`config.mk`:
```
export PLATFORM = ihp-sg13g2
export DESIGN_NAME = hazard_control_unit_flat
export DESIGN_NICKNAME = d
export VERILOG_FILES = /design/src/rtl/hazard_control_unit_pkg.sv /design/src/rtl/hazard_control_unit_if.sv /design/src/rtl/hazard_control_unit_reg_compare.sv /design/src/rtl/hazard_control_unit.sv /design/src/flat_wrapper.sv
export SDC_FILE = /design/constraint.sdc
export NUM_CORES = 1
export LEC_CHECK = 0
export CORE_ASPECT_RATIO = 0.9
export CORE_UTILIZATION = 57
export CTS_CLUSTER_DIAMETER = 80
export DETAILED_ROUTE_END_ITERATION = 12
export DONT_BUFFER_PORTS = 1
export PLACE_DENSITY = 0.78
export REMOVE_ABC_BUFFERS = 1
export SLEW_MARGIN = 20
export SYNTH_ARGS = -nofsm -noshare
export SYNTH_HDL_FRONTEND = slang
export SYNTH_SLANG_ARGS = --single-unit
```
`constraint.sdc`:
```
create_clock -name clock -period 1.2 [get_ports clock]
set_input_delay 0.18 -clock clock [delete_from_list [all_inputs] [get_ports clock]]
set_output_delay 0.18 -clock clock [all_outputs]
set_load 0.005 [all_outputs]
```
`src/rtl/hazard_control_unit_pkg.sv`:
```
// Shared types and constants for the ID/EX hazard control unit.
package hazard_pkg;

  typedef enum logic [1:0] {
    IDLE  = 2'd0,
    STALL = 2'd1,
    FLUSH = 2'd2
  } state_t;

  localparam logic [3:0] OP_JAL  = 4'b0100;
  localparam logic [3:0] OP_JALR = 4'b0110;

  // Window down-counter; wide enough for the longest stall window (15).
  localparam int DCNT_W = 4;
  typedef logic [DCNT_W-1:0] dcnt_t;

  // The first cycle of a window is spent in IDLE, so the state only covers the rest.
  function automatic dcnt_t win_load(input int cycles);
    return dcnt_t'(cycles - 1);
  endfunction

endpackage

```
`src/rtl/hazard_control_unit_if.sv`:
```
// ID/EX pipeline view of the hazard unit: stage fields in, control and event counts out.
interface hazard_control_unit_if #(
  parameter int REG_W = 4,
  parameter int OP_W  = 4,
  parameter int CNT_W = 16
);
  logic [REG_W-1:0] id_rs1;
  logic [REG_W-1:0] id_rs2;
  logic             id_uses_rs1;
  logic             id_uses_rs2;
  logic [REG_W-1:0] ex_rd;
  logic             ex_memread;
  logic [OP_W-1:0]  ex_instop;
  logic             ex_branch;
  logic             ex_zero;

  logic             stall;
  logic             pc_write;
  logic             ifid_write;
  logic             idex_bubble;
  logic             ifid_flush;
  logic             branch_taken;
  logic [CNT_W-1:0] stall_events;
  logic [CNT_W-1:0] flush_events;

  modport master (
    output id_rs1, id_rs2, id_uses_rs1, id_uses_rs2,
    output ex_rd, ex_memread, ex_instop, ex_branch, ex_zero,
    input  stall, pc_write, ifid_write, idex_bubble, ifid_flush, branch_taken,
    input  stall_events, flush_events
  );

  modport slave (
    input  id_rs1, id_rs2, id_uses_rs1, id_uses_rs2,
    input  ex_rd, ex_memread, ex_instop, ex_branch, ex_zero,
    output stall, pc_write, ifid_write, idex_bubble, ifid_flush, branch_taken,
    output stall_events, flush_events
  );
endinterface

```
`src/rtl/hazard_control_unit_reg_compare.sv`:
```
// One source-vs-destination register match, gated by the source use flag.
module hazard_reg_compare
  import hazard_pkg::*;
#(
  parameter int REG_W       = 4,
  parameter int ZERO_REG_EN = 1
) (
  input  logic [REG_W-1:0] rs,
  input  logic             uses,
  input  logic [REG_W-1:0] rd,
  output logic             match
);

  // x0 is hardwired, so a load targeting it never produces a value to wait for.
  logic rd_zero;
  assign rd_zero = (ZERO_REG_EN != 0) && (rd == '0);
  assign match   = uses && (rs == rd) && !rd_zero;

endmodule

```
`src/rtl/hazard_control_unit.sv`:
```
// Load-use stall and branch/jump flush sequencer between ID and EX, with window counters.
module hazard_control_unit
  import hazard_pkg::*;
#(
  parameter int REG_W        = 4,
  parameter int OP_W         = 4,
  parameter int LOAD_LAT     = 1,
  parameter int FLUSH_CYCLES = 1,
  parameter int ZERO_REG_EN  = 1,
  parameter int CNT_W        = 16
) (
  input  logic                 clock,
  input  logic                 reset_n,
  hazard_control_unit_if.slave bus
);

  localparam int NUM_SRC = 2;

  state_t state, state_nxt;
  dcnt_t  dcnt, dcnt_nxt;

  logic [NUM_SRC-1:0][REG_W-1:0] rs_vec;
  logic [NUM_SRC-1:0]            use_vec;
  logic [NUM_SRC-1:0]            match_vec;

  logic hazard, redirect;
  logic stall_start, flush_start;
  logic stall_o, pc_write_o, ifid_write_o, bubble_o, flush_o, taken_o;
  logic [CNT_W-1:0] stall_cnt, flush_cnt;

  assign rs_vec  = {bus.id_rs2, bus.id_rs1};
  assign use_vec = {bus.id_uses_rs2, bus.id_uses_rs1};

  for (genvar i = 0; i < NUM_SRC; i++) begin : g_cmp
    hazard_reg_compare #(
      .REG_W      (REG_W),
      .ZERO_REG_EN(ZERO_REG_EN)
    ) u_cmp (
      .rs   (rs_vec[i]),
      .uses (use_vec[i]),
      .rd   (bus.ex_rd),
      .match(match_vec[i])
    );
  end

  assign hazard   = bus.ex_memread && (|match_vec);
  assign redirect = (bus.ex_branch && !bus.ex_zero) ||
                    (bus.ex_instop == OP_W'(OP_JAL)) ||
                    (bus.ex_instop == OP_W'(OP_JALR));

  always_comb begin
    state_nxt    = state;
    dcnt_nxt     = dcnt;
    stall_start  = 1'b0;
    flush_start  = 1'b0;
    stall_o      = 1'b0;
    pc_write_o   = 1'b1;
    ifid_write_o = 1'b1;
    bubble_o     = 1'b0;
    flush_o      = 1'b0;
    taken_o      = 1'b0;
    if (reset_n) begin
      unique case (state)
        IDLE, STALL: begin
          // A redirect outranks a stall: the stalled instruction is on the wrong path.
          if (redirect) begin
            taken_o     = 1'b1;
            flush_o     = 1'b1;
            bubble_o    = 1'b1;
            flush_start = 1'b1;
            if (FLUSH_CYCLES > 1) begin
              state_nxt = FLUSH;
              dcnt_nxt  = win_load(FLUSH_CYCLES);
            end else begin
              state_nxt = IDLE;
            end
          end else if (state == STALL) begin
            stall_o      = 1'b1;
            pc_write_o   = 1'b0;
            ifid_write_o = 1'b0;
            bubble_o     = 1'b1;
            dcnt_nxt     = dcnt - dcnt_t'(1);
            if (dcnt == dcnt_t'(1)) state_nxt = IDLE;
          end else if (hazard) begin
            stall_o      = 1'b1;
            pc_write_o   = 1'b0;
            ifid_write_o = 1'b0;
            bubble_o     = 1'b1;
            stall_start  = 1'b1;
            if (LOAD_LAT > 1) begin
              state_nxt = STALL;
              dcnt_nxt  = win_load(LOAD_LAT);
            end
          end
        end
        FLUSH: begin
          // Instructions behind a redirect are dead, so hazards here are ignored.
          flush_o  = 1'b1;
          bubble_o = 1'b1;
          dcnt_nxt = dcnt - dcnt_t'(1);
          if (dcnt == dcnt_t'(1)) state_nxt = IDLE;
        end
        default: state_nxt = IDLE;
      endcase
    end
  end

  always_ff @(posedge clock) begin
    if (!reset_n) begin
      state     <= IDLE;
      dcnt      <= '0;
      stall_cnt <= '0;
      flush_cnt <= '0;
    end else begin
      state <= state_nxt;
      dcnt  <= dcnt_nxt;
      if (stall_start && (stall_cnt != '1)) stall_cnt <= stall_cnt + CNT_W'(1);
      if (flush_start && (flush_cnt != '1)) flush_cnt <= flush_cnt + CNT_W'(1);
    end
  end

  assign bus.stall        = stall_o;
  assign bus.pc_write     = pc_write_o;
  assign bus.ifid_write   = ifid_write_o;
  assign bus.idex_bubble  = bubble_o;
  assign bus.ifid_flush   = flush_o;
  assign bus.branch_taken = taken_o;
  assign bus.stall_events = stall_cnt;
  assign bus.flush_events = flush_cnt;

endmodule

```
`src/flat_wrapper.sv`:
```
// flat-port wrapper written by rule: the top's interface ports become plain ports
module hazard_control_unit_flat import hazard_pkg::*;
#(
  parameter int REG_W        = 4,
  parameter int OP_W         = 4,
  parameter int LOAD_LAT     = 1,
  parameter int FLUSH_CYCLES = 1,
  parameter int ZERO_REG_EN  = 1,
  parameter int CNT_W        = 16
)
  (clock, reset_n, bus_id_rs1, bus_id_rs2, bus_id_uses_rs1, bus_id_uses_rs2, bus_ex_rd, bus_ex_memread, bus_ex_instop, bus_ex_branch, bus_ex_zero, bus_stall, bus_pc_write, bus_ifid_write, bus_idex_bubble, bus_ifid_flush, bus_branch_taken, bus_stall_events, bus_flush_events);
  hazard_control_unit_if #(.REG_W(REG_W), .OP_W(OP_W), .CNT_W(CNT_W)) bus_i ();
  input  logic clock;
  input  logic reset_n;
  input wire logic [$bits(bus_i.id_rs1)-1:0] bus_id_rs1;
  input wire logic [$bits(bus_i.id_rs2)-1:0] bus_id_rs2;
  input wire logic [$bits(bus_i.id_uses_rs1)-1:0] bus_id_uses_rs1;
  input wire logic [$bits(bus_i.id_uses_rs2)-1:0] bus_id_uses_rs2;
  input wire logic [$bits(bus_i.ex_rd)-1:0] bus_ex_rd;
  input wire logic [$bits(bus_i.ex_memread)-1:0] bus_ex_memread;
  input wire logic [$bits(bus_i.ex_instop)-1:0] bus_ex_instop;
  input wire logic [$bits(bus_i.ex_branch)-1:0] bus_ex_branch;
  input wire logic [$bits(bus_i.ex_zero)-1:0] bus_ex_zero;
  output wire logic [$bits(bus_i.stall)-1:0] bus_stall;
  output wire logic [$bits(bus_i.pc_write)-1:0] bus_pc_write;
  output wire logic [$bits(bus_i.ifid_write)-1:0] bus_ifid_write;
  output wire logic [$bits(bus_i.idex_bubble)-1:0] bus_idex_bubble;
  output wire logic [$bits(bus_i.ifid_flush)-1:0] bus_ifid_flush;
  output wire logic [$bits(bus_i.branch_taken)-1:0] bus_branch_taken;
  output wire logic [$bits(bus_i.stall_events)-1:0] bus_stall_events;
  output wire logic [$bits(bus_i.flush_events)-1:0] bus_flush_events;
  assign bus_i.id_rs1 = bus_id_rs1;
  assign bus_i.id_rs2 = bus_id_rs2;
  assign bus_i.id_uses_rs1 = bus_id_uses_rs1;
  assign bus_i.id_uses_rs2 = bus_id_uses_rs2;
  assign bus_i.ex_rd = bus_ex_rd;
  assign bus_i.ex_memread = bus_ex_memread;
  assign bus_i.ex_instop = bus_ex_instop;
  assign bus_i.ex_branch = bus_ex_branch;
  assign bus_i.ex_zero = bus_ex_zero;
  assign bus_stall = bus_i.stall;
  assign bus_pc_write = bus_i.pc_write;
  assign bus_ifid_write = bus_i.ifid_write;
  assign bus_idex_bubble = bus_i.idex_bubble;
  assign bus_ifid_flush = bus_i.ifid_flush;
  assign bus_branch_taken = bus_i.branch_taken;
  assign bus_stall_events = bus_i.stall_events;
  assign bus_flush_events = bus_i.flush_events;
  hazard_control_unit #(.REG_W(REG_W), .OP_W(OP_W), .LOAD_LAT(LOAD_LAT), .FLUSH_CYCLES(FLUSH_CYCLES), .ZERO_REG_EN(ZERO_REG_EN), .CNT_W(CNT_W)) u_core (.clock(clock), .reset_n(reset_n), .bus(bus_i));
endmodule
```
==> impl_metrics.env, run 1 <==
export IMPL_status="finished clean"
export IMPL_grt_max_degree=26
export IMPL_clk_latency_ns=0.22
export IMPL_holdBufCountCts=0
export IMPL_start_kind="register"
export IMPL_initial_core_util=0.6007
export IMPL_cts_tree="done"
export IMPL_antenna_found_initial=0
export IMPL_swShare=0.1519
export IMPL_p_sw_w=0.0003658
export IMPL_p_leak_nw=151.2
export IMPL_drv_fanout=0
export IMPL_synthToLayoutAreaGrowth_pct=19.90
export IMPL_die_w_um=127.6
export IMPL_min_period_ns=1.196
export IMPL_grtUsageTotal=0.08034
export IMPL_port_buffers=0
export IMPL_antenna_left=0
export IMPL_setup_violations=0
export IMPL_cts_root_buf="buf_4"
export IMPL_wl_mm=8.432
export IMPL_hold_slack_ns=0.05278
export IMPL_slew_violations=0
export IMPL_dp_cells=355
export IMPL_fin_area_um2=5269
export IMPL_grt_pass1_vias=2247
export IMPL_required_ns=1.30
export IMPL_gr_usage_metal2=0.2015
export IMPL_htreeDepth=3
export IMPL_worstSetupEndpointType="register"
export IMPL_grt_use_metal4=0
export IMPL_p_comb_frac=0.053
export IMPL_clkSlewWorstSetupHoldPaths_ns=0.05
export IMPL_worstMarginPinSlew_ns=0.2846
export IMPL_cp_arrival_ns=1.30
export IMPL_period_share=0.9966
export IMPL_post_drt_via_cell_ratio=5.748
export IMPL_dp_hpwl_mm=6.791
export IMPL_yosysSeqAreaShare=0.4236
export IMPL_p_clk_frac=0.234
export IMPL_grt_pass1_wl_mm=13.74
export IMPL_layout_nets=396
export IMPL_path_cells="and4_2 > and3_2 > buf_8 > nand3_1 > nor4_2 > mux2_1"
export IMPL_nFillCells=349
export IMPL_cts_sinks=38
export IMPL_postPlaceCellArea_um2=4961
export IMPL_maxCapViolCount=0
export IMPL_rows=21
export IMPL_synth_seq_cells=38
export IMPL_synth_most_common_cell="dfrbpq_1"
export IMPL_num_antenna_cells=0
export IMPL_synth_distinct_cells=35
export IMPL_yosysWarnings=1
export IMPL_vias=2144
export IMPL_layoutNonFillerInstCount=373
export IMPL_internal_power_w=0.002042
export IMPL_ios=61
export IMPL_preCtsSetupSlack_ns=-0.03505
export IMPL_netlist_instances=277
export IMPL_first_iter_violations=136
export IMPL_syn_avg_cell_area_um2=15.86
export IMPL_hold_path_class="input port to register"
export IMPL_cp_max_fo=5
export IMPL_path_class="register to register"
export IMPL_busiest_layer="Metal2"
export IMPL_design_core_area_um2=7316
export IMPL_wl_per_cell_um=22.61
export IMPL_powerDensity_nw_per_um2=457.1
export IMPL_rrSetupSlack_ns=0.004
export IMPL_seqPwrFrac=0.713
export IMPL_fin_tns_setup_ns=0
export IMPL_syn_area_um2=4394
export IMPL_dieArea_um2=15090
export IMPL_grt_use_metal3=0.1277
export IMPL_relSlewSlack=0.8865
export IMPL_chipHeight_um=118.3
export IMPL_setup_ws_ns=0.004135
export IMPL_place_congestion=0.6142
export IMPL_drt_pass1_iter_count=4
export IMPL_cpPeakStageDelay_ns=0.19
export IMPL_drc=0
export IMPL_synthTopCellsByArea="dfrbpq_1 (42%), mux2_1 (6.6%), and2_1 (5.0%)"
export IMPL_clock_fmax_ghz=0.8362
export IMPL_gr_total_overflow=0
export IMPL_ys_flop_type="dfrbpq_1"
export IMPL_yosysTopAreaCell="dfrbpq_1"
export IMPL_synth_top_area_share=0.4236
export IMPL_tap_cell_count=0
export IMPL_layout_drive_gt1_share=0.1287
export IMPL_rsz0062_at_grt="yes"
export IMPL_synth_common_cells="dfrbpq_1 (38), nor2_1 (29), and2_1 (24), nand2_1 (19), mux2_1 (16)"
export IMPL_fin_skew_ns=0.008815
export IMPL_cts_inserted_buffers=9
export IMPL_clockBufferDepth=2
export IMPL_slowest_stage="dfrbpq_1"
export IMPL_hold_viol_final=0
export IMPL_vdd_ir_drop_worst_mv=4.502
## layout by cell type (no fill, tap or decap), types with 7 or more instances in the layout
| cell | n |
|---|---|
| buf_2 | 7 |
| tiehi | 38 |
| buf_4 | 12 |
| nor4_2 | 11 |
| nor3_1 | 9 |
| a21oi_1 | 12 |
| nand3_1 | 12 |
| inv_1 | 15 |
| buf_1 | 49 |
| and2_1 | 24 |
| xor2_1 | 7 |
| o21ai_1 | 12 |
| dfrbpq_1 | 37 |
| nand2_1 | 18 |
| nor2_1 | 29 |
| mux2_1 | 16 |
## per-stage QoR
stage / power [W] / util
floorplan: 0.001817 / -
global placement: 0.001852 / 0.6781
detailed placement: 0.001857 / 0.6781
CTS: 0.002417 / 0.6989
global route: 0.002489 / 0.7202
finish: 0.002408 / 0.7202
## final timing paths
path | from | endpoint | cells after the start
worst max-delay path | u_core.bus.stall_events[3] | u_core.bus.stall_events[12] | 6
worst min-delay path | reset_n | u_core.bus.flush_events[11] | 2
worst max register to register | u_core.bus.stall_events[3] | u_core.bus.stall_events[12] | 6
worst min register to register | u_core.bus.stall_events[15] | u_core.bus.stall_events[15] | 2
## power groups by stage
stage / Sequential [W] / Combinational, W / Clock (W)
final: 0.00172 / 0.000129 / 0.000563
after global routing: 0.00171 / 0.000146 / 0.000629
after CTS: 0.00172 / 0.000122 / 0.000580
after detailed placement: 0.00174 / 0.000120 / 0
after global placement: 0.00174 / 0.000115 / 0
after floorplan: 0.00174 / 0.0000778 / 0
## registers in the layout (all words and copies together) (netlist names)
register,count
u_core.bus.stall_events,16
u_core.dcnt,4
u_core.bus.flush_events,16
u_core.state,2
## cell type report
| class | instances | area, um2 | area share |
|---|---|---|---|
| Inverter | 13 | 70.76 | 0.01343 |
| Timing Repair Buffer | 63 | 557.0 | 0.1057 |
| Multi-Input combinational cell | 210 | 2361 | 0.4480 |
| Tie cell | 38 | 275.8 | 0.05234 |
| Clock inverter | 2 | 10.89 | 0.002066 |
| Sequential cell | 38 | 1863 | 0.3537 |
| Clock buffer | 9 | 130.6 | 0.02479 |
## layer usage
layer,routed length (um),vias up
Metal1,-,1157
Metal5,0,-
Metal2,4452,937
Metal3,3737,50
Metal4,242,0
## kinds of logic after synthesis
kind of cell	share of synthesized area
mux	0.06606
other cells	0.001652
xor+xnor	0.03303
simple gates	0.3423
flops	0.4236
buf+inv	0.05120
compound gates	0.08216
## critical path: cells and delay by family (launching register included)
kind / cells / cell delay (ns)
buffers and inverters: 1 / 0.09
DFF: 1 / 0.19
and+or+nand+nor: 4 / 0.61
muxes: 1 / 0.18
## what timing repair did
item	in CTS	in global routing
gates resized for setup	2	17
endpoints found under the setup margin	12	26
setup buffers	1	6
pin swaps	2	16
No activity file was read; power rests on OpenSTA's default activity.
==> run 2: changes to the inputs <==
--- a/config.mk
+++ b/config.mk
@@ -6,12 +6,13 @@
 export NUM_CORES = 1
 export LEC_CHECK = 0
 export CORE_ASPECT_RATIO = 0.9
-export CORE_UTILIZATION = 57
+export CORE_UTILIZATION = 50
 export CTS_CLUSTER_DIAMETER = 80
 export DETAILED_ROUTE_END_ITERATION = 12
 export DONT_BUFFER_PORTS = 1
-export PLACE_DENSITY = 0.78
+export PLACE_DENSITY = 0.7
 export REMOVE_ABC_BUFFERS = 1
+export SETUP_SLACK_MARGIN = 0.2
 export SLEW_MARGIN = 20
 export SYNTH_ARGS = -nofsm -noshare
 export SYNTH_HDL_FRONTEND = slang
==> impl_metrics.env, run 2 (same netlist as run 1, synthesis figures left out) <==
export IMPL_fin_util=0.6556
export IMPL_wl_mm=9.008
export IMPL_mostFrequentLayoutCells="buf_1 (66), tiehi (38), dfrbpq_1 (36)"
export IMPL_postPlaceCellArea_um2=4948
export IMPL_cp_max_fo=8
export IMPL_hold_viol_final=0
export IMPL_fin_skew_ns=0.007091
export IMPL_initial_core_util=0.5137
export IMPL_first_iter_violations=123
export IMPL_start_kind="register"
export IMPL_cp_startpoint="u_core.state[1]"
export IMPL_post_drt_via_cell_ratio=5.526
export IMPL_path_buf_inv=2
export IMPL_htreeDepth=3
export IMPL_grtUsageTotal=0.07581
export IMPL_endpoint="u_core.bus.stall_events[12]"
export IMPL_path_depth=6
export IMPL_vdd_ir_drop_worst_mv=3.410
export IMPL_grt_max_degree=26
export IMPL_grt_pass1_wl_mm=14.35
export IMPL_p_leak_nw=210.3
export IMPL_path_cells="a221oi_1 > buf_2 > nand2_2 > buf_8 > nor4_2 > mux2_1"
export IMPL_slew_violations=0
export IMPL_cts_root_buf="buf_4"
export IMPL_layoutNonFillerInstCount=399
export IMPL_gr_total_overflow=0
export IMPL_cp_arrival_ns=1.23
export IMPL_path_class="register to register"
export IMPL_ios=61
export IMPL_antenna_left=0
export IMPL_holdBufCountCts=0
export IMPL_cpPeakStageDelay_ns=0.20
export IMPL_drc=0
export IMPL_relSlewSlack=0.8873
export IMPL_chipHeight_um=123.9
export IMPL_r2r_cells=6
export IMPL_design_core_area_um2=8555
export IMPL_reg2reg_from="u_core.state[1]"
export IMPL_fin_area_um2=5608
export IMPL_hold_slack_ns=0.05601
export IMPL_num_antenna_cells=0
export IMPL_required_ns=1.30
export IMPL_status="finished clean"
export IMPL_min_period_ns=1.131
export IMPL_powerDensity_nw_per_um2=431.5
export IMPL_worstSetupEndpointType="register"
export IMPL_cts_sinks=38
export IMPL_clk_latency_ns=0.22
export IMPL_drv_fanout=0
export IMPL_port_buffers=0
export IMPL_cts_tree="done"
export IMPL_dp_cells=353
export IMPL_cp_top_family="buffers and inverters"
export IMPL_setup_violations=0
export IMPL_antenna_found_initial=0
export IMPL_rows=23
export IMPL_dp_hpwl_mm=6.598
export IMPL_drt_pass1_iter_count=4
export IMPL_period_share=0.9425
export IMPL_grt_pass1_vias=2308
export IMPL_clockBufferDepth=2
export IMPL_vias=2205
export IMPL_dieArea_um2=16590
export IMPL_place_congestion=0.6219
export IMPL_worstMarginPinSlew_ns=0.2826
export IMPL_synthToLayoutAreaGrowth_pct=27.62
export IMPL_hold_path_class="input port to register"
export IMPL_maxCapViolCount=0
export IMPL_regToRegEndpoint="u_core.bus.stall_events[12]"
export IMPL_clock_fmax_ghz=0.8842
export IMPL_layout_drive_gt1_share=0.1930
export IMPL_slowest_stage="dfrbpq_2"
export IMPL_cts_inserted_buffers=9
export IMPL_tap_cell_count=0
export IMPL_clkSlewWorstSetupHoldPaths_ns=0.04
export IMPL_min_path_cells=2
export IMPL_layout_nets=422
export IMPL_rrSetupSlack_ns=0.07
export IMPL_layout_commonest_cell="buf_1"
export IMPL_rsz0062_at_grt="yes"
export IMPL_wl_per_cell_um=22.58
export IMPL_die_w_um=133.8
## run 2: cell count changes in the layout (fill, tap and decap cells not counted), moves of 4 or more
cell and change:
buf_1 +17, buf_2 +8, nor3_1 -5, nor3_2 +5
buf_8 +4
## run 2: how the worst min path moves through the flow
stage | startpoint | to | slack, ns
2_1_floorplan | reset_n | u_core.bus.flush_events[6] | 0.27
3_3_place_gp | reset_n | u_core.bus.flush_events[4] | 0.29
3_5_place_dp | reset_n | u_core.bus.flush_events[11] | 0.29
4_1_cts | reset_n | u_core.bus.flush_events[6] | 0.05
5_1_grt | reset_n | u_core.bus.flush_events[4] | 0.04
6_report | reset_n | u_core.bus.flush_events[4] | 0.06
## run 2: area by class of cell
class | count | area [um2]
fill | 432 | 2947
multi-input combinational | 210 | 2451
sequential | 38 | 1865
timing repair buffer | 89 | 803.8
tie | 38 | 275.8
clock buffer | 9 | 130.6
inverter | 13 | 70.76
clock inverter | 2 | 10.89
## run 2: worst register-to-register path, stage delays in order, from the launching register on
cell      delay, ns
dfrbpq_2       0.20
a221oi_1       0.10
buf_2          0.14
nand2_2        0.11
buf_8          0.13
nor4_2         0.16
mux2_1         0.19
## run 2: through the flow
| step | power, W | setup slack [ns] | setup TNS, ns |
|---|---|---|---|
| floorplan | 0.001817 | -0.1601 | -2.865 |
| global placement | 0.001857 | -0.01577 | -0.03056 |
| detailed placement | 0.001860 | -0.04599 | -0.08382 |
| CTS | 0.002431 | 0.07581 | 0 |
| global route | 0.002510 | -0.01236 | -0.01415 |
| finish | 0.002420 | 0.06900 | 0 |
## run 2: routing by layer
metal,global-route usage,wire length (um),vias up
Metal4,0,269,2
Metal5,0,4,-
Metal2,0.1951,4949,950
Metal1,-,-,1204
Metal3,0.1167,3784,49
## run 2: timing repair
action / 4_1_cts / 5_1_grt
resized for setup: 27 / 24
endpoints found under the setup margin: 38 / 43
pin swaps: 38 / 14
setup buffers: 31 / 4
## run 2: power by group
part           switching [W]  total (W)  internal [W]
Sequential        0.00000117    0.00172       0.00172
Clock               0.000281   0.000561      0.000280
Combinational      0.0000860   0.000142     0.0000562
